## config.mk

```make
export PLATFORM = asap7
export DESIGN_NAME = sccb_init_seq
export DESIGN_NICKNAME = d
export VERILOG_FILES = /design/src/rtl/sccb_init_seq.sv
export SDC_FILE = /design/constraint.sdc
export NUM_CORES = 1
export LEC_CHECK = 0
export ABC_AREA = 1
export BUFFER_PORTS_ARGS = -buffer_cell BUFx2_ASAP7_75t_R
export CAP_MARGIN = 30
export CORE_MARGIN = 1
export CORE_UTILIZATION = 40
export CORNER = BC
export CTS_CLUSTER_DIAMETER = 25
export DETAILED_ROUTE_END_ITERATION = 6
export GPL_TIMING_DRIVEN = 1
export HOLD_SLACK_MARGIN = 3.0
export MAX_ROUTING_LAYER = M5
export PLACE_DENSITY_LB_ADDON = 0.2
export SLEW_MARGIN = 20
export SYNTH_ARGS = -nofsm -noshare
export SYNTH_HDL_FRONTEND = slang
export SYNTH_SLANG_ARGS = --single-unit
```

## constraint.sdc

```tcl
# times in ps, capacitances in fF
create_clock -name clk_i -period 470 [get_ports clk_i]
set_input_delay 47 -clock clk_i [delete_from_list [all_inputs] [get_ports clk_i]]
set_output_delay 47 -clock clk_i [all_outputs]
set_load 0.5 [all_outputs]
```

## src/rtl/sccb_init_seq.sv

```systemverilog
// ---------------------------------------------------------------------------
// sccb_init_seq
//   Register-initialisation sequencer for the OV7725 camera. It walks a table
//   of {register address, value} entries held in an external synchronous ROM.
//   For each entry it issues one write request to the SCCB driver. It can
//   optionally read the register back and retry the write on a mismatch.
//   Entries whose address equals DELAY_ADDR are inline waits of
//   data*DELAY_UNIT cycles.
//
// Ports
//   clk_i          single clock
//   rst_i          synchronous active-high reset
//   start_i        start pulse, honoured in IDLE, DONE and FAIL only
//   busy_o         sequence in progress
//   init_done_o    sticky completion flag
//   error_o        sticky failure flag
//   err_index_o    table index of the entry that failed
//   rom_index_o    ROM address (the current table index)
//   rom_entry_i    {addr, data} from the ROM, one cycle after rom_index_o
//   sccb_addr_o    request register address
//   sccb_data_o    request write data
//   sccb_write_o   1 = write, 0 = read
//   sccb_valid_o   single-cycle request pulse
//   sccb_done_i    single-cycle completion pulse from the driver
//   sccb_rdata_i   read data, valid while sccb_done_i is high
//   dbg_state_o    current FSM state, for observation only
//
// Request handshake: sccb_valid_o is high for exactly one cycle per request.
// sccb_addr_o, sccb_data_o and sccb_write_o are stable from that cycle until
// the matching sccb_done_i. The driver answers each request with exactly one
// sccb_done_i pulse. A done pulse that arrives while no request is
// outstanding is ignored.
// ---------------------------------------------------------------------------
module sccb_init_seq #(
  parameter int                    DATA_WIDTH     = 8,
  parameter int                    ADDR_WIDTH     = 8,
  parameter int                    NUM_REGS       = 64,
  parameter int                    IDX_WIDTH      = 8,
  parameter logic [19:0]           POWERUP_CYCLES = 20'd1000000,
  parameter logic [ADDR_WIDTH-1:0] DELAY_ADDR     = {ADDR_WIDTH{1'b1}},
  parameter logic [15:0]           DELAY_UNIT     = 16'd1000,
  parameter int                    VERIFY         = 1,
  parameter int                    MAX_RETRY      = 3,
  parameter logic [19:0]           TIMEOUT_CYCLES = 20'd100000
) (
  input  logic                             clk_i,
  input  logic                             rst_i,
  input  logic                             start_i,
  output logic                             busy_o,
  output logic                             init_done_o,
  output logic                             error_o,
  output logic [IDX_WIDTH-1:0]             err_index_o,
  output logic [IDX_WIDTH-1:0]             rom_index_o,
  input  logic [ADDR_WIDTH+DATA_WIDTH-1:0] rom_entry_i,
  output logic [ADDR_WIDTH-1:0]            sccb_addr_o,
  output logic [DATA_WIDTH-1:0]            sccb_data_o,
  output logic                             sccb_write_o,
  output logic                             sccb_valid_o,
  input  logic                             sccb_done_i,
  input  logic [DATA_WIDTH-1:0]            sccb_rdata_i,
  output logic [3:0]                       dbg_state_o
);

  localparam int DLY_W = DATA_WIDTH + 16;
  localparam int RTY_W = (MAX_RETRY < 1) ? 1 : $clog2(MAX_RETRY + 1);
  localparam logic [IDX_WIDTH-1:0] LAST_IDX = IDX_WIDTH'(NUM_REGS - 1);

  typedef enum logic [3:0] {
    S_IDLE, S_PWR_WAIT, S_FETCH, S_DECODE, S_WR_REQ, S_WR_WAIT, S_RD_REQ,
    S_RD_WAIT, S_CHECK, S_DELAY, S_NEXT, S_DONE, S_FAIL
  } state_t;

  state_t                  state_q;
  logic [IDX_WIDTH-1:0]    idx_q;
  logic [RTY_W-1:0]        retry_q;
  logic [19:0]             pwr_cnt_q;
  logic [19:0]             to_cnt_q;
  logic [DLY_W-1:0]        dly_cnt_q;
  logic [DLY_W-1:0]        dly_tgt_q;
  logic [DATA_WIDTH-1:0]   rdata_q;
  logic                    busy_q;
  logic                    init_done_q;
  logic                    error_q;
  logic [IDX_WIDTH-1:0]    err_index_q;
  logic [ADDR_WIDTH-1:0]   addr_q;
  logic [DATA_WIDTH-1:0]   data_q;
  logic                    write_q;
  logic                    valid_q;

  logic [ADDR_WIDTH-1:0]   ent_addr;
  logic [DATA_WIDTH-1:0]   ent_data;
  logic [DLY_W-1:0]        dly_tgt_d;

  assign ent_addr  = rom_entry_i[ADDR_WIDTH+DATA_WIDTH-1:DATA_WIDTH];
  assign ent_data  = rom_entry_i[DATA_WIDTH-1:0];
  // Full-width product so that a large delay value is never truncated.
  assign dly_tgt_d = DLY_W'(ent_data) * DLY_W'(DELAY_UNIT);

  always_ff @(posedge clk_i) begin
    if (rst_i) begin
      state_q     <= S_IDLE;
      idx_q       <= '0;
      retry_q     <= '0;
      pwr_cnt_q   <= '0;
      to_cnt_q    <= '0;
      dly_cnt_q   <= '0;
      dly_tgt_q   <= '0;
      rdata_q     <= '0;
      busy_q      <= 1'b0;
      init_done_q <= 1'b0;
      error_q     <= 1'b0;
      err_index_q <= '0;
      addr_q      <= '0;
      data_q      <= '0;
      write_q     <= 1'b0;
      valid_q     <= 1'b0;
    end else begin
      case (state_q)
        S_IDLE, S_DONE, S_FAIL: begin
          if (start_i) begin
            init_done_q <= 1'b0;
            error_q     <= 1'b0;
            err_index_q <= '0;
            idx_q       <= '0;
            retry_q     <= '0;
            pwr_cnt_q   <= '0;
            busy_q      <= 1'b1;
            // A zero power-up wait fetches entry 0 right after start.
            state_q     <= (POWERUP_CYCLES == 20'd0) ? S_FETCH : S_PWR_WAIT;
          end
        end
        S_PWR_WAIT: begin
          if (pwr_cnt_q + 20'd1 >= POWERUP_CYCLES) state_q <= S_FETCH;
          else pwr_cnt_q <= pwr_cnt_q + 20'd1;
        end
        // rom_index_o follows idx_q, so the ROM sees the address in this cycle.
        S_FETCH: state_q <= S_DECODE;
        S_DECODE: begin
          addr_q <= ent_addr;
          data_q <= ent_data;
          if (ent_addr == DELAY_ADDR) begin
            dly_cnt_q <= '0;
            dly_tgt_q <= dly_tgt_d;
            state_q   <= (dly_tgt_d == '0) ? S_NEXT : S_DELAY;
          end else begin
            valid_q <= 1'b1;
            write_q <= 1'b1;
            state_q <= S_WR_REQ;
          end
        end
        S_WR_REQ: begin
          valid_q  <= 1'b0;
          to_cnt_q <= '0;
          state_q  <= S_WR_WAIT;
        end
        S_WR_WAIT: begin
          if (sccb_done_i) begin
            if (VERIFY != 0) begin
              valid_q <= 1'b1;
              write_q <= 1'b0;
              state_q <= S_RD_REQ;
            end else begin
              state_q <= S_NEXT;
            end
          end else if (to_cnt_q + 20'd1 >= TIMEOUT_CYCLES) begin
            error_q     <= 1'b1;
            err_index_q <= idx_q;
            busy_q      <= 1'b0;
            state_q     <= S_FAIL;
          end else begin
            to_cnt_q <= to_cnt_q + 20'd1;
          end
        end
        S_RD_REQ: begin
          valid_q  <= 1'b0;
          to_cnt_q <= '0;
          state_q  <= S_RD_WAIT;
        end
        S_RD_WAIT: begin
          if (sccb_done_i) begin
            rdata_q <= sccb_rdata_i;
            state_q <= S_CHECK;
          end else if (to_cnt_q + 20'd1 >= TIMEOUT_CYCLES) begin
            error_q     <= 1'b1;
            err_index_q <= idx_q;
            busy_q      <= 1'b0;
            state_q     <= S_FAIL;
          end else begin
            to_cnt_q <= to_cnt_q + 20'd1;
          end
        end
        S_CHECK: begin
          if (rdata_q == data_q) begin
            state_q <= S_NEXT;
          end else if (retry_q < RTY_W'(MAX_RETRY)) begin
            retry_q <= retry_q + 1'b1;
            valid_q <= 1'b1;
            write_q <= 1'b1;
            state_q <= S_WR_REQ;
          end else begin
            error_q     <= 1'b1;
            err_index_q <= idx_q;
            busy_q      <= 1'b0;
            state_q     <= S_FAIL;
          end
        end
        S_DELAY: begin
          if (dly_cnt_q + DLY_W'(1) >= dly_tgt_q) state_q <= S_NEXT;
          else dly_cnt_q <= dly_cnt_q + DLY_W'(1);
        end
        S_NEXT: begin
          retry_q <= '0;
          if (idx_q == LAST_IDX) begin
            init_done_q <= 1'b1;
            busy_q      <= 1'b0;
            state_q     <= S_DONE;
          end else begin
            idx_q   <= idx_q + 1'b1;
            state_q <= S_FETCH;
          end
        end
        default: state_q <= S_IDLE;
      endcase
    end
  end

  assign busy_o       = busy_q;
  assign init_done_o  = init_done_q;
  assign error_o      = error_q;
  assign err_index_o  = err_index_q;
  assign rom_index_o  = idx_q;
  assign sccb_addr_o  = addr_q;
  assign sccb_data_o  = data_q;
  assign sccb_write_o = write_q;
  // Gated by reset so that a request pulse is withdrawn in the reset cycle
  // itself, not one cycle later.
  assign sccb_valid_o = valid_q & ~rst_i;
  assign dbg_state_o  = state_q;

endmodule

```

## asap7_excerpts/config.mk

```make
# Excerpt of asap7/config.mk
# The design's config.mk overrides what is set with ?=.
export DONT_USE_CELLS          = *x1p*_ASAP7* *xp*_ASAP7*
export DONT_USE_CELLS          += SDF* ICG*
export PLACE_DENSITY ?= 0.60
export MIN_ROUTING_LAYER       ?= M2
export MIN_CLK_ROUTING_LAYER   ?= M4
export MAX_ROUTING_LAYER       ?= M7
```

## asap7_excerpts/tech.lef

```lef
# Excerpt of asap7/lef/asap7_tech_1x_201209.lef
LAYER M2
  TYPE ROUTING ;
  DIRECTION HORIZONTAL ;
  WIDTH 0.018 ;
  PITCH 0.045 0.036 ;
END M2
LAYER M3
  TYPE ROUTING ;
  DIRECTION VERTICAL ;
  PITCH 0.036 ;
  WIDTH 0.018 ;
END M3
LAYER M4
  TYPE ROUTING ;
  DIRECTION HORIZONTAL ;
  PITCH 0.048 ;
  WIDTH 0.024 ;
END M4
LAYER M5
  TYPE ROUTING ;
  DIRECTION VERTICAL ;
  PITCH 0.048 ;
  WIDTH 0.024 ;
END M5
LAYER M6
  TYPE ROUTING ;
  DIRECTION HORIZONTAL ;
  PITCH 0.064 ;
  WIDTH 0.032 ;
END M6
LAYER M7
  TYPE ROUTING ;
  DIRECTION VERTICAL ;
  PITCH 0.064 ;
  WIDTH 0.032 ;
  TYPE ROUTING ;
  DIRECTION VERTICAL ;
END M7
# Excerpt of asap7/lef/asap7sc7p5t_28_R_1x_220121a.lef
SITE asap7sc7p5t
  CLASS CORE ;
  SIZE 0.054 BY 0.270 ;
END asap7sc7p5t
```

## asap7_excerpts/setRC.tcl

```tcl
# Excerpt of asap7/setRC.tcl
# kohm/um and fF/um, for estimates until the routed wires are extracted.
set_layer_rc -layer M2 -resistance 4.62311E-02 -capacitance 1.84542E-01
set_layer_rc -layer M3 -resistance 3.63251E-02 -capacitance 1.53955E-01
set_layer_rc -layer M4 -resistance 2.03083E-02 -capacitance 1.89434E-01
set_layer_rc -layer M5 -resistance 1.93005E-02 -capacitance 1.71593E-01
set_layer_rc -layer M6 -resistance 1.18619E-02 -capacitance 1.76146E-01
set_layer_rc -layer M7 -resistance 1.25311E-02 -capacitance 1.47030E-01
set_wire_rc -signal -resistance 3.23151E-02 -capacitance 1.73323E-01
set_wire_rc -clock -resistance 5.13971E-02 -capacitance 1.44549E-01
```

## asap7_excerpts/cells.lib

```liberty
/* Parts of the Liberty data used for synthesis and timing (excerpt, values as in the source).
   Cells: for some kinds of gate, the type with the most total area after synthesis (run 1). Some
   cells of the worst setup path after synthesis (run 1) are included. Some of that path's arcs have
   their delay table, in full. Of an arc's conditions, only those that set its delay on the path are
   kept. Further tables are examples, with their first few index points only. Units and nominal
   conditions, the same in each file, are given once. Everything else is left out. */
/* asap7/lib/NLDM/asap7sc7p5t_AO_RVT_FF_nldm_211120.lib.gz */
library (asap7sc7p5t_AO_RVT_FF_nldm_211120) {
  delay_model : table_lookup;
  capacitive_load_unit (1,ff);
  leakage_power_unit : "1pW";
  time_unit : "1ps";
  voltage_unit : "1V";
  nom_temperature : 0;
  nom_voltage : 0.77;
  operating_conditions (PVT_0P77V_0C) {
    process : 1;
    temperature : 0;
    voltage : 0.77;
  }
  power_lut_template (power_template_7x7_x1) {
    variable_1 : input_transition_time;
    variable_2 : total_output_net_capacitance;
  }
  cell (AOI21x1_ASAP7_75t_R) {
    area : 0.11664;
    leakage_power () {
      value : 80.7926;
    }
    pin (Y) {
      direction : output;
      function : "(!A1 * !B) + (!A2 * !B)";
      internal_power () {
        related_pin : "B";
        when : "(!A1 * !A2)";
        rise_power (power_template_7x7_x1) {
          index_1 ("5, 10");
          index_2 ("0.36, 0.72, 1.44");
          values ( \
            "0.3248, 0.329582, 0.334552", \
            "0.319334, 0.321987, 0.326667" \
          );
        }
      }
    }
    pin (A1) {
      direction : input;
      capacitance : 1.23979;
    }
    pin (A2) {
      direction : input;
      capacitance : 1.08977;
    }
    pin (B) {
      direction : input;
      capacitance : 1.24162;
    }
  }
}
/* asap7/lib/NLDM/asap7sc7p5t_INVBUF_RVT_FF_nldm_220122.lib.gz */
library (asap7sc7p5t_INVBUF_RVT_FF_nldm_211120) {
  cell (INVx1_ASAP7_75t_R) {
    area : 0.04374;
    leakage_power () {
      value : 32.6162;
    }
    pin (Y) {
      direction : output;
      function : "!A";
    }
    pin (A) {
      direction : input;
      capacitance : 0.683716;
    }
  }
}
/* asap7/lib/NLDM/asap7sc7p5t_OA_RVT_FF_nldm_211120.lib.gz */
library (asap7sc7p5t_OA_RVT_FF_nldm_211120) {
  lu_table_template (delay_template_7x7_x1) {
    variable_1 : input_net_transition;
    variable_2 : total_output_net_capacitance;
  }
  cell (OA21x2_ASAP7_75t_R) {
    area : 0.10206;
    pin (Y) {
      direction : output;
      function : "(A1 * B) + (A2 * B)";
      timing () {
        related_pin : "A2";
        timing_sense : positive_unate;
        timing_type : combinational;
        cell_rise (delay_template_7x7_x1) {
          index_1 ("5, 10, 20, 40, 80, 160, 320");
          index_2 ("1.44, 2.88, 5.76, 11.52, 23.04, 46.08, 92.16");
          values ( \
            "15.2143, 17.7537, 22.1247, 30.0631, 45.4002, 75.8248, 136.576", \
            "16.5926, 19.1316, 23.4977, 31.4478, 46.7988, 77.2226, 137.975", \
            "19.3188, 21.8512, 26.2193, 34.1652, 49.5141, 79.9477, 140.704", \
            "23.0486, 25.6471, 30.0836, 38.1596, 53.4996, 83.9296, 144.691", \
            "27.9889, 30.6304, 35.08, 43.1209, 58.5988, 89.0958, 149.844", \
            "34.1235, 36.9987, 41.5767, 49.6588, 64.9275, 95.4723, 156.282", \
            "41.4966, 44.7201, 49.645, 57.9895, 73.3779, 103.632, 164.604" \
          );
        }
      }
    }
    pin (A1) {
      direction : input;
      capacitance : 0.618357;
    }
    pin (A2) {
      direction : input;
      capacitance : 0.64849;
    }
    pin (B) {
      direction : input;
      capacitance : 0.636321;
    }
  }
  cell (OAI21x1_ASAP7_75t_R) {
    area : 0.11664;
    leakage_power () {
      value : 91.5746;
    }
    pin (Y) {
      direction : output;
      function : "(!A1 * !A2) + (!B)";
    }
    pin (A1) {
      direction : input;
      capacitance : 1.23921;
    }
    pin (A2) {
      direction : input;
      capacitance : 1.07892;
    }
    pin (B) {
      direction : input;
      capacitance : 1.37889;
    }
  }
}
/* asap7/lib/NLDM/asap7sc7p5t_SIMPLE_RVT_FF_nldm_211120.lib.gz */
library (asap7sc7p5t_SIMPLE_RVT_FF_nldm_250407) {
  lu_table_template (delay_template_7x7) {
    variable_1 : input_net_transition;
    variable_2 : total_output_net_capacitance;
  }
  cell (FAx1_ASAP7_75t_R) {
    area : 0.20412;
    pin (CON) {
      direction : output;
      function : "(!A * !B) + (!A * !CI) + (!B * !CI)";
      timing () {
        related_pin : "CI";
        timing_sense : negative_unate;
        timing_type : combinational;
        when : "(A * !B)";
        cell_fall (delay_template_7x7) {
          index_1 ("5, 10, 20, 40, 80, 160, 320");
          index_2 ("0.72, 1.44, 2.88, 5.76, 11.52, 23.04, 46.08");
          values ( \
            "10.9892, 14.0294, 19.9788, 31.7355, 55.1373, 101.879, 195.346", \
            "12.4386, 15.5025, 21.48, 33.2613, 56.6808, 103.44, 196.913", \
            "15.3452, 18.5059, 24.4997, 36.3204, 59.7828, 106.553, 200.036", \
            "19.2568, 23.4233, 30.4684, 42.4802, 65.9482, 112.765, 206.252", \
            "24.2047, 29.6151, 38.8998, 53.9053, 78.3794, 125.249, 218.742", \
            "30.1801, 37.2975, 49.3791, 69.267, 100.411, 150.234, 243.798", \
            "37.2115, 46.3424, 62.2412, 88.3059, 129.615, 193.806, 293.949" \
          );
        }
      }
    }
    pin (SN) {
      direction : output;
      function : "(A * B * !CI) + (A * !B * CI) + (!A * B * CI) + (!A * !B * !CI)";
    }
    pin (A) {
      direction : input;
      capacitance : 2.04328;
    }
    pin (B) {
      direction : input;
      capacitance : 2.24198;
    }
    pin (CI) {
      direction : input;
      capacitance : 1.65129;
    }
  }
  cell (NAND2x1_ASAP7_75t_R) {
    area : 0.08748;
    cell_leakage_power : 73.0228;
    leakage_power () {
      value : 73.0228;
    }
    pin (Y) {
      direction : output;
      function : "(!A) + (!B)";
    }
    pin (A) {
      direction : input;
      capacitance : 1.07898;
    }
    pin (B) {
      direction : input;
      capacitance : 1.08055;
    }
  }
  cell (XNOR2x2_ASAP7_75t_R) {
    area : 0.16038;
    pin (Y) {
      direction : output;
      function : "(A * B) + (!A * !B)";
      timing () {
        related_pin : "B";
        timing_sense : non_unate;
        timing_type : combinational;
        cell_rise (delay_template_7x7) {
          index_1 ("5, 10, 20, 40, 80, 160, 320");
          index_2 ("1.44, 2.88, 5.76, 11.52, 23.04, 46.08, 92.16");
          values ( \
            "20.2804, 22.5535, 26.6155, 34.3538, 49.5949, 79.9903, 140.713", \
            "21.748, 24.0141, 28.081, 35.8203, 51.0566, 81.4498, 142.173", \
            "24.3823, 26.647, 30.717, 38.4573, 53.7024, 84.1071, 144.818", \
            "27.984, 30.251, 34.3231, 42.0639, 57.2969, 87.6904, 148.423", \
            "33.1852, 35.4639, 39.5367, 47.2814, 62.5536, 92.9038, 153.617", \
            "40.6356, 42.9341, 47.0218, 54.7773, 70.0252, 100.459, 161.107", \
            "51.6216, 53.9281, 58.0407, 65.8239, 81.1063, 111.496, 172.279" \
          );
        }
      }
    }
    pin (A) {
      direction : input;
      capacitance : 1.08224;
    }
    pin (B) {
      direction : input;
      capacitance : 1.01434;
    }
  }
}
/* asap7/lib/NLDM/asap7sc7p5t_SEQ_RVT_FF_nldm_220123.lib */
library (asap7sc7p5t_SEQ_RVT_FF_nldm_220123) {
  power_lut_template (passive_power_template_7x1) {
    variable_1 : input_transition_time;
  }
  cell (DFFHQNx1_ASAP7_75t_R) {
    area : 0.2916;
    leakage_power () {
      value : 150.698;
    }
    pin (QN) {
      direction : output;
      function : "IQN";
    }
    pin (CLK) {
      direction : input;
      capacitance : 0.52201;
      internal_power () {
        when : "(!D * !QN)";
        fall_power (passive_power_template_7x1) {
          index_1 ("5, 10");
          values ( \
            "0.729938, 0.724046" \
          );
        }
      }
    }
    pin (D) {
      direction : input;
      capacitance : 0.62135;
    }
    ff (IQN,IQNN) {
      clocked_on : "CLK";
      next_state : "!D";
    }
  }
}
```

# Word-level counts from Yosys, hierarchy flattened
# Cells that the tools add are included.
[classes] add_sub_neg=5 multipliers=1 magnitude_cmp=4 n_eq_ne=31 n_mux=55 bitwise_logic=2 reduce_logical=27
[op_table] operator="$mux W20" count=4
[op_table] operator="$pmux W20 S2" count=2
[op_table] operator="$mux W24" count=2
[op_table] operator="$mux W8" count=6
[op_table] operator="$pmux W24 S2" count=1
[op_table] operator="$pmux W4 S11" count=1
[op_table] operator="$add A20 B1 Y20 const B" count=2
[op_table] operator="$mux W4" count=10
[op_table] operator="$ne A2 B2 Y1 const B" count=15
[op_table] operator="$add A24 B1 Y24 const B" count=1
[op_table] operator="$ge A24 B18 Y1" count=1
[op_table] operator="$logic_not A24 Y1" count=1
[op_table] operator="$pmux W8 S3" count=1
[op_table] operator="$eq A4 B4 Y1 const B" count=5
[op_table] operator="$ge A20 B17 Y1 const B" count=1
[op_table] operator="$ge A20 B20 Y1 const B" count=1
[op_table] operator="$reduce_and A3 Y1" count=6
[op_table] operator="$mux W1" count=17
[op_table] operator="$eq A4 B3 Y1 const B" count=4
[op_table] operator="$pmux W8 S2" count=1
[op_table] operator="$mul A8 B7 Y15 const B" count=1
[op_table] operator="$reduce_and A5 Y1" count=2
[op_table] operator="$reduce_bool A3 Y1" count=3
[op_table] operator="$add A8 B1 Y8 const B" count=1
[op_table] operator="other kinds (24)" count=36
[totals] regBits=130 output_inout_bits=41

# Longest topological paths before layout
# Gate-level depths: netlist (run 1).
[depth] depth_word=5 depth_mapped=18

# Worst setup path after synthesis (run 1)
# Ideal clock, no wire load.
[synth_timing] path_type="input -> register" from="input rom_entry_i[2]" to="register state_q[0] (netlist: dbg_state_o[0])" setup_ps=11.6 arrival_ps=398.2 setup_slack_ps=60.2 cell_stages=15 path_buffers=1 path_cell_list="BUFx2 -> XNOR2x2 -> AO21x1 -> XNOR2x2 -> XOR2x2 -> FAx1 -> INVx1 -> FAx1 -> FAx1 -> NOR2x1 -> AND4x1 -> OA21x2 -> OAI21x1 -> NAND3x1 -> AOI21x1"
[synth_between] elab_chain_cells=5
[synth_lines] element="start: declaration" line_no="54" rtl="input logic [ADDR_WIDTH+DATA_WIDTH-1:0] rom_entry_i,"
[synth_lines] element="$mul A8 B7 Y15" line_no="97" rtl="assign dly_tgt_d = DLY_W'(ent_data) * DLY_W'(DELAY_UNIT);"
[synth_lines] element="via dly_tgt_d[10]" line_no="92" rtl="logic [DLY_W-1:0] dly_tgt_d;"
[synth_lines] element="$logic_not A24 Y1" line_no="144" rtl="state_q <= (dly_tgt_d == '0) ? S_NEXT : S_DELAY;"
[synth_lines] element="$mux W2" line_no="144"
[synth_lines] element="$mux W4" line_no="141" rtl="if (ent_addr == DELAY_ADDR) begin"
[synth_lines] element="$pmux W4 S11" line_no="118" rtl="case (state_q)"
[synth_lines] element="end signal: assignment" line_no="129" rtl="state_q <= (POWERUP_CYCLES == 20'd0) ? S_FETCH : S_PWR_WAIT;"
[synth_lines] element="end signal: assignment" line_no="144"
[synth_lines] element="end: declaration" line_no="73" rtl="state_t state_q;"
# The timed path passes the listed nets, and every way through them passes these cells.
# A chain may end at the register's enable or synchronous reset.

# Final worst setup path (run 1)
[layout_timing] from="input rom_entry_i[1]" to="register state_q[0] (netlist: dbg_state_o[0])"
# Same word-level chain as after synthesis.

# The excerpt's cells in the synthesized netlist (run 1)
[synth_cell_usage] lib_cell="DFFHQNx1" count=130 total_area_um2=37.908
[synth_cell_usage] lib_cell="AOI21x1" count=94 total_area_um2=10.964
[synth_cell_usage] lib_cell="OAI21x1" count=88 total_area_um2=10.264
[synth_cell_usage] lib_cell="NAND2x1" count=109 total_area_um2=9.535
[synth_cell_usage] lib_cell="INVx1" count=198 total_area_um2=8.661
[synth_cell_usage] lib_cell="OA21x2" count=77 total_area_um2=7.859
[synth_cell_usage] lib_cell="FAx1" count=18 total_area_um2=3.674
[synth_cell_usage] lib_cell="XNOR2x2" count=15 total_area_um2=2.406
[synth_cell_usage] lib_cell="types not in the excerpt (30)" count=488 total_area_um2=53.013
[synth_cell_usage] lib_cell="total" count=1217 total_area_um2=144.284

# Slew, load and delay along the worst setup path after synthesis (run 1)
# Ideal clock, no wire load.
[synth_launch] path_type="input -> register" input_arrival_ps=47.0
[synth_path_arcs] lib_cell="BUFx2" arc="A->Y" edges="rise->rise" in_slew_ps=0.0 load_cap_fF=7.18 cell_delay_ps=19.6 t_out_ps=66.6
[synth_path_arcs] lib_cell="XNOR2x2" arc="B->Y" edges="rise->fall" in_slew_ps=24.1 load_cap_fF=1.25 cell_delay_ps=27.9 t_out_ps=94.5
[synth_path_arcs] lib_cell="AO21x1" arc="A1->Y" edges="fall->fall" in_slew_ps=8.1 load_cap_fF=3.70 cell_delay_ps=23.1 t_out_ps=117.6
[synth_path_arcs] lib_cell="XNOR2x2" arc="B->Y" edges="fall->rise" in_slew_ps=21.1 load_cap_fF=2.00 cell_delay_ps=25.5 t_out_ps=143.1
[synth_path_arcs] lib_cell="XOR2x2" arc="A->Y" edges="rise->rise" in_slew_ps=10.8 load_cap_fF=1.65 cell_delay_ps=25.5 t_out_ps=168.6
[synth_path_arcs] lib_cell="FAx1" arc="CI->CON" edges="rise->fall" in_slew_ps=9.7 load_cap_fF=4.18 cell_delay_ps=26.7 t_out_ps=195.3
[synth_path_arcs] lib_cell="FAx1" arc="CON->SN" edges="fall->rise" in_slew_ps=47.8 load_cap_fF=0.68 cell_delay_ps=17.4 t_out_ps=212.7
[synth_path_arcs] lib_cell="INVx1" arc="A->Y" edges="rise->fall" in_slew_ps=24.8 load_cap_fF=4.10 cell_delay_ps=18.5 t_out_ps=231.2
[synth_path_arcs] lib_cell="FAx1" arc="B->CON" edges="fall->rise" in_slew_ps=24.8 load_cap_fF=2.33 cell_delay_ps=29.3 t_out_ps=260.5
[synth_path_arcs] lib_cell="FAx1" arc="CI->SN" edges="rise->fall" in_slew_ps=43.2 load_cap_fF=1.71 cell_delay_ps=49.8 t_out_ps=310.4
[synth_path_arcs] lib_cell="NOR2x1" arc="A->Y" edges="fall->rise" in_slew_ps=39.8 load_cap_fF=0.63 cell_delay_ps=11.4 t_out_ps=321.8
[synth_path_arcs] lib_cell="AND4x1" arc="D->Y" edges="rise->rise" in_slew_ps=12.0 load_cap_fF=1.74 cell_delay_ps=26.2 t_out_ps=348.0
[synth_path_arcs] lib_cell="OA21x2" arc="A2->Y" edges="rise->rise" in_slew_ps=17.0 load_cap_fF=1.38 cell_delay_ps=18.4 t_out_ps=366.4
[synth_path_arcs] lib_cell="OAI21x1" arc="B->Y" edges="rise->fall" in_slew_ps=9.5 load_cap_fF=1.28 cell_delay_ps=8.9 t_out_ps=375.3
[synth_path_arcs] lib_cell="NAND3x1" arc="C->Y" edges="fall->rise" in_slew_ps=14.9 load_cap_fF=1.09 cell_delay_ps=15.2 t_out_ps=390.5
[synth_path_arcs] lib_cell="AOI21x1" arc="A2->Y" edges="rise->fall" in_slew_ps=17.8 load_cap_fF=0.62 cell_delay_ps=7.7 t_out_ps=398.2
[synth_capture] arrival_ps=398.2 t_required_ps=458.4 setup_slack_ps=60.2

==> impl_metrics.json, run 1 <==
{
  "status": "complete, no violations",
  "post_synth.cell_area_avg_um2": 0.119,
  "setup-tns-final_ps": 0,
  "rr_worst_depth": 14,
  "yosys_warnings": 1,
  "synth_compound_area_share_pct": 24.6,
  "synth_commonest_cells": "INVx1, DFFHQNx1, NAND2x1, NOR2x1, AOI21x1",
  "drc": 0,
  "rsz0062_at_grt": "no",
  "grt_usage_pct": 9.98,
  "fmax_mhz": 2670,
  "required_ps": 525,
  "synth_comb_area_leader": "simple AND/OR/NAND/NOR gates",
  "clockBufferDepth": 2,
  "grt_pass1_wl_mm": 4.37,
  "clk_latency_ps": 64,
  "dr.first_iter.drc_count": 165,
  "fillers": 1902,
  "die_x_um": 21.0,
  "max-vdd-ir-drop_v": 0.00385,
  "synth_xor_area_share_pct": 7.11,
  "clock-root-buffer": "BUFx4",
  "syn2layout_area_growth_pct": 8.67,
  "maxCapViolations": 0,
  "seq_area_frac_synth_pct": 26.3,
  "synth_area_leaders": "DFFHQNx1, AOI21x1, OAI21x1",
  "hold_depth": 3,
  "netlist.area_leader.share_pct": 26.3,
  "start_util_pct": 40.3,
  "routabilityCongestion": 0.612,
  "synth.distinct_cells": 38,
  "post-synth-top-count-cell": "INVx1",
  "cp_data_arrival_time_ps": 430,
  "vias": 9536,
  "min_from": "start_i",
  "async_flop_share_pct": 0,
  "hold_viol": 0,
  "drive_gt1_share_pct": 28.4,
  "grt_max_degree": 43,
  "synthAdderAreaFrac_pct": 2.64,
  "io_pins": 69,
  "fin_nets": 1321,
  "synthCells": 1217,
  "worstSetupPathType": "input port to register",
  "r2r_end": "pwr_cnt_q[11]",
  "die_area_um2": 441,
  "core_um2": 358,
  "hold_path.class": "input port to register",
  "cts_sinks": 130,
  "fin_crit_sh_pct": 79.6,
  "cts_buffers": 17,
  "rows": 70,
  "tightest_slew_ps": 131,
  "drt_pre_antenna_iters": 4,
  "ys.flop_type": "DFFHQNx1",
  "synth_area_leader_cell": "DFFHQNx1",
  "synthSimpleGateAreaFrac_pct": 30.2,
  "cts_setup_buffers": 0,
  "powerDensity_nw_per_um2": 10600,
  "clkSlewWorstSetupHoldPaths_ps": 13,
  "htree_num_levels": 4,
  "syn_area_um2": 144,
  "syn_nets": 1263,
  "tritoncts": "built",
  "r2r_slack_ps": 105,
  "fin_crit_ps": 374,
  "grt_pass1_vias": 9139,
  "ys_seq_elements": 130,
  "path_cells": "BUFx2 -> AND2x2 -> NOR2x1 -> AO21x1 -> FAx1 -> FAx1 -> INVx1 -> FAx1 -> INVx1 -> FAx1 -> NOR2x1 -> AND4x1 -> OA21x2 -> OAI21x1 -> NAND3x1 -> AOI21x1",
  "critPathSlowestCell": "FAx1",
  "dieHeight_um": 21.0,
  "wl_per_cell_um": 1.86,
  "p_leak_nw": 105,
  "max_stage_delay_ps": 51,
  "cp-start-kind": "input port",
  "wl_mm": 2.66,
  "hold_end": "busy_o",
  "whs_ps": 6.87,
  "relSlewSlack_pct": 59.0,
  "drv_slew": 0,
  "cp-end-kind": "register",
  "crit_top_cell": "FAx1",
  "drtAntennaViolNets": 0,
  "setup_viol": 0,
  "fin_skew_ps": 4.38,
  "antenna_cells": 0,
  "io_buffers": 68,
  "viasPerCell": 6.68,
  "grt_overflow_total": 0,
  "dp_hpwl_mm": 2.03,
  "critPathMaxFanout": 7,
  "r2r_start": "pwr_cnt_q[0]"
}
## registers in the layout, summed over array words and instances (netlist names)
register / count
err_index_o: 8
dly_cnt_q: 24
dbg_state_o: 4
dly_tgt_q: 15
rom_index_o: 8
rdata_q: 8
to_cnt_q: 20
sccb_data_o: 8
sccb_addr_o: 8
pwr_cnt_q: 20
error_o: 1
retry_q: 2
sccb_write_o: 1
init_done_o: 1
busy_o: 1
valid_q: 1
## metrics by stage
step           instances  setup WS [ps]  instance area [um^2]  power [mW]  util [%]
2_1_floorplan       1217           60.2                   144        1.08         -
3_3_place_gp        1387           30.1                   150        1.14      41.9
3_5_place_dp        1388           26.9                   150        1.15      42.0
4_1_cts             1428           97.1                   157        1.67      43.8
5_1_grt             1428           82.0                   157        1.71      43.8
6_report            1428           95.8                   157        1.65      43.8
## worst max-delay path by stage
| stage | start | endpoint | slack, ps | cells after the start |
|---|---|---|---|---|
| 2_1_floorplan | rom_entry_i[2] | dbg_state_o[0] | 60 | 15 |
| 3_3_place_gp | rom_entry_i[1] | dbg_state_o[0] | 30 | 16 |
| 3_5_place_dp | rom_entry_i[1] | dbg_state_o[0] | 27 | 16 |
| 4_1_cts | rom_entry_i[1] | dbg_state_o[0] | 97 | 16 |
| 5_1_grt | rom_entry_i[1] | dbg_state_o[0] | 82 | 16 |
| 6_report | rom_entry_i[1] | dbg_state_o[0] | 96 | 16 |
## critical path, delay by kind of cell
family                     cells  cell delay, ps
AOI/OAI and AO/OA              4              59
buffers and inverters          3              54
and+or+nand+nor                5              95
adders and majority gates      4             171
## layout by cell type, fill, tap and decap left out, types with 2 or more instances in the layout
master    instances
AND2x2           66
AND3x1           47
AND4x1            9
AO21x1           54
AO22x1            2
AOI21x1          94
BUFx10           16
BUFx12            4
BUFx2            77
BUFx24            2
BUFx3             9
BUFx4f            2
DFFHQNx1        130
FAx1             18
INVx1           197
INVx2             7
INVx3             4
INVx5             2
INVx6             2
NAND2x1         109
NAND2x2           9
NAND3x1          43
NOR2x1           98
NOR2x2            8
NOR3x1           18
NOR3x2            2
OA211x2           8
OA21x2           77
OAI21x1          88
OR2x2             2
OR3x1             3
OR4x1             6
OR5x1             4
XNOR2x2          15
XOR2x2           49
## power by group
| part | total (mW) | switching, mW | leakage, nW | internal [mW] |
|---|---|---|---|---|
| clock network | 0.517 | 0.194 | 5.53 | 0.323 |
| registers | 0.474 | 0.0219 | 21.4 | 0.452 |
| logic | 0.663 | 0.386 | 78.4 | 0.277 |
| total | 1.65 | 0.602 | 105 | 1.05 |
## repair_timing
| action | CTS | global route |
|---|---|---|
| hold buffers | 8 | 0 |
| resized for setup | 0 | 0 |
| endpoints found under the hold margin | 8 | 0 |
## layout make-up
cell class              instances  area [um^2]  share of cell area (%)
multi-input cells             834         93.1                    59.4
flip-flops and latches        130         37.9                    24.2
inverters                     205         9.10                    5.80
repair buffers                 87         6.71                    4.28
clock buffers                  25         5.25                    3.35
well taps                     140         4.08                    2.60
clock inverters                 7        0.656                   0.418
## cell families (layout without fill, tap and decap cells)
kind of cell	count (synthesis)	after routing
and+or+nand+nor	425	425
adders and majority gates	19	19
xor gates and xnor gates	64	64
AOI/OAI and AO/OA	326	326
DFF	130	130
buffers and inverters	253	324
## layer usage
layer | wire (um) | share of wire [%] | track usage, % | vias to the layer above
M7 | 0 | 0 | - | -
M6 | 0 | 0 | - | 0
M5 | 52 | 2.0 | 1.91 | 0
M4 | 154 | 5.8 | 2.05 | 47
M3 | 1270 | 48 | 14.8 | 300
M2 | 1180 | 44 | 18.6 | 5205
M1 | - | - | - | 3984
No activity file was read; power rests on OpenSTA's default activity.
==> run 2: changes to the inputs <==
==> constraint.sdc (replaced) <==
# times in ps, capacitances in fF
create_clock -name clk_i -period 320 [get_ports clk_i]
set_input_delay 32 -clock clk_i [delete_from_list [all_inputs] [get_ports clk_i]]
set_output_delay 32 -clock clk_i [all_outputs]
set_load 0.5 [all_outputs]
==> run 2 against run 1 <==
Net effect:
- the flow now finishes with violations (negative setup slack)
- via count is 6.8% higher
- sequential share of layout area is 2.2 points lower
- register-to-register slack worse by 100 ps
- final cell count is 11% higher
- clock skew is 3.2 ps higher
- final area is 10% higher
- utilization is 4.4 points higher
- sequential power is 45% higher
==> impl_metrics.json, run 2 (synthesized netlist as in run 1, its figures left out) <==
{
  "grt_max_degree": 39,
  "worstSetupPathType": "input port to register",
  "vias": 10181,
  "clock-root-buffer": "BUFx4",
  "dp_hpwl_mm": 2.14,
  "grt_pass1_wl_mm": 4.56,
  "maxCapViolations": 0,
  "fmax_mhz": 3110,
  "switchingPower_mw": 0.955,
  "io_buffers": 68,
  "hold_path.class": "input port to register",
  "tritoncts": "built",
  "cp_data_arrival_time_ps": 377,
  "swShare_pct": 37.7,
  "drv_slew": 0,
  "grt_overflow_total": 0,
  "antenna_cells": 0,
  "required_ps": 376,
  "grt_pass1_vias": 9660,
  "seq_power_share_pct": 27.1,
  "fin_skew_ps": 7.57,
  "rows": 70,
  "drive_gt1_share_pct": 36.8,
  "largest_register_ffs": 24,
  "clockBufferDepth": 2,
  "powerDensity_nw_per_um2": 14700,
  "drc": 0,
  "max-vdd-ir-drop_v": 0.00454,
  "wl_per_cell_um": 1.78,
  "clock_power_share_pct": 27.2,
  "viasPerCell": 6.43,
  "drtAntennaViolNets": 0,
  "final_util_pct": 48.1,
  "grt_usage_pct": 10.4,
  "tightest_slew_ps": 97.1,
  "status": "finished with violations",
  "routabilityCongestion": 0.623,
  "setup_viol": 2,
  "fin_crit_sh_pct": 101,
  "cts_buffers": 17,
  "violations": "negative setup slack",
  "cts_sinks": 130,
  "start_util_pct": 40.3,
  "clk_latency_ps": 68,
  "die_area_um2": 441,
  "relSlewSlack_pct": 69.6,
  "syn2layout_area_growth_pct": 19.5,
  "power.internal_mw": 1.58,
  "post_dp_cell_area_um2": 159,
  "largest-register": "dly_cnt_q",
  "htree_num_levels": 4,
  "die_x_um": 21.0,
  "io_pins": 69,
  "drt_pre_antenna_iters": 3,
  "core_um2": 358,
  "critPathMaxFanout": 4,
  "cp-start-kind": "input port",
  "wl_mm": 2.82,
  "p_leak_nw": 121,
  "fin_crit_ps": 322,
  "fin_area_um2": 172,
  "largest_registers": "dly_cnt_q x24, pwr_cnt_q x20, to_cnt_q x20",
  "dieHeight_um": 21.0,
  "cp-end-kind": "register",
  "rsz0062_at_grt": "yes",
  "layout_common_cells": "INVx1, DFFHQNx1, BUFx3",
  "final_common_cell": "INVx1",
  "worst_slack_ps": -1.74,
  "clkSlewWorstSetupHoldPaths_ps": 16,
  "dr.first_iter.drc_count": 166,
  "pwr-share-comb_pct": 45.7,
  "fin_nets": 1477,
  "hold_viol": 0
}
run 2: changes by cell type in the layout (fill, tap and decap cells not counted), sizes merged:
cell     previous run  this run
INV               212       215
BUF               112       261
CKINVDC             0         4
run 2: cell type report:
type,instances,area [um^2]
fill,1878,186
tap,140,4.08
inverter,205,9.16
timing repair buffer,243,21.5
clock buffer,18,3.81
sequential,130,37.9
multi-input combinational,834,93.6
clock inverter,14,2.29
run 2: power by group through the flow:
stage / Clock, mW / Combinational (mW) / Sequential, mW
floorplan: 0 / 0.882 / 0.703
global placement: 0 / 1.11 / 0.708
detailed placement: 0 / 1.12 / 0.708
CTS: 0.699 / 1.15 / 0.688
global route: 0.719 / 1.21 / 0.688
finish: 0.689 / 1.16 / 0.687
run 2: worst paths after layout:
check / end / slack [ps] / cells past startpoint / from
max: dbg_state_o[0] / -2 / 17 / rom_entry_i[0]
min: sccb_addr_o[3] / 8 / 4 / rom_entry_i[11]
max reg2reg: dly_cnt_q[14] / 3 / 15 / dly_cnt_q[6]
min reg2reg: dly_tgt_q[9] / 38 / 1 / dly_tgt_q[9]
run 2: metrics by stage:
stage	setup WS, ps	setup TNS, ps	hold WS (ps)	total power, mW	instances
detailed placement	-96.3	-660	37.5	1.83	1477
global route	-16.4	-155	3.99	2.62	1584
floorplan	-58.4	-227	35.1	1.58	1217
finish	-1.74	-2.68	7.60	2.54	1584
global placement	-89.8	-598	36.1	1.82	1476
CTS	-4.07	-4.73	3.05	2.53	1552
run 2: timing repair:
item / CTS / global route
hold buffers: 38 / 6
endpoints found under the setup margin: 9 / 43
pin swaps: 11 / 40
endpoints found under the hold margin: 20 / 6
setup buffers: 6 / 23
resized for setup: 15 / 16
cloned: 0 / 3
run 2: layer usage:
metal  GRT usage (%)  part of all wire [%]  vias up  wire length [um]
M1                 -                     -     4294                 -
M2              18.9                    45     5525              1260
M3              15.9                    49      319              1370
M4              2.39                   5.3       43               149
M5              1.52                   1.5        0                42
M6                 -                     0        0                 0
M7                 -                     0        -                 0
run 2: worst max-delay path: stages:
cell	delay, ps
BUFx6f	11
AND2x4	16
NOR2x2	8
AO21x1	18
FAx1	44
FAx1	43
INVx1	13
FAx1	33
INVx1	18
FAx1	37
BUFx3	19
NOR2x1	7
AND4x1	25
OA21x2	19
OAI21x1	9
NAND3x1	13
AOI21x1	8
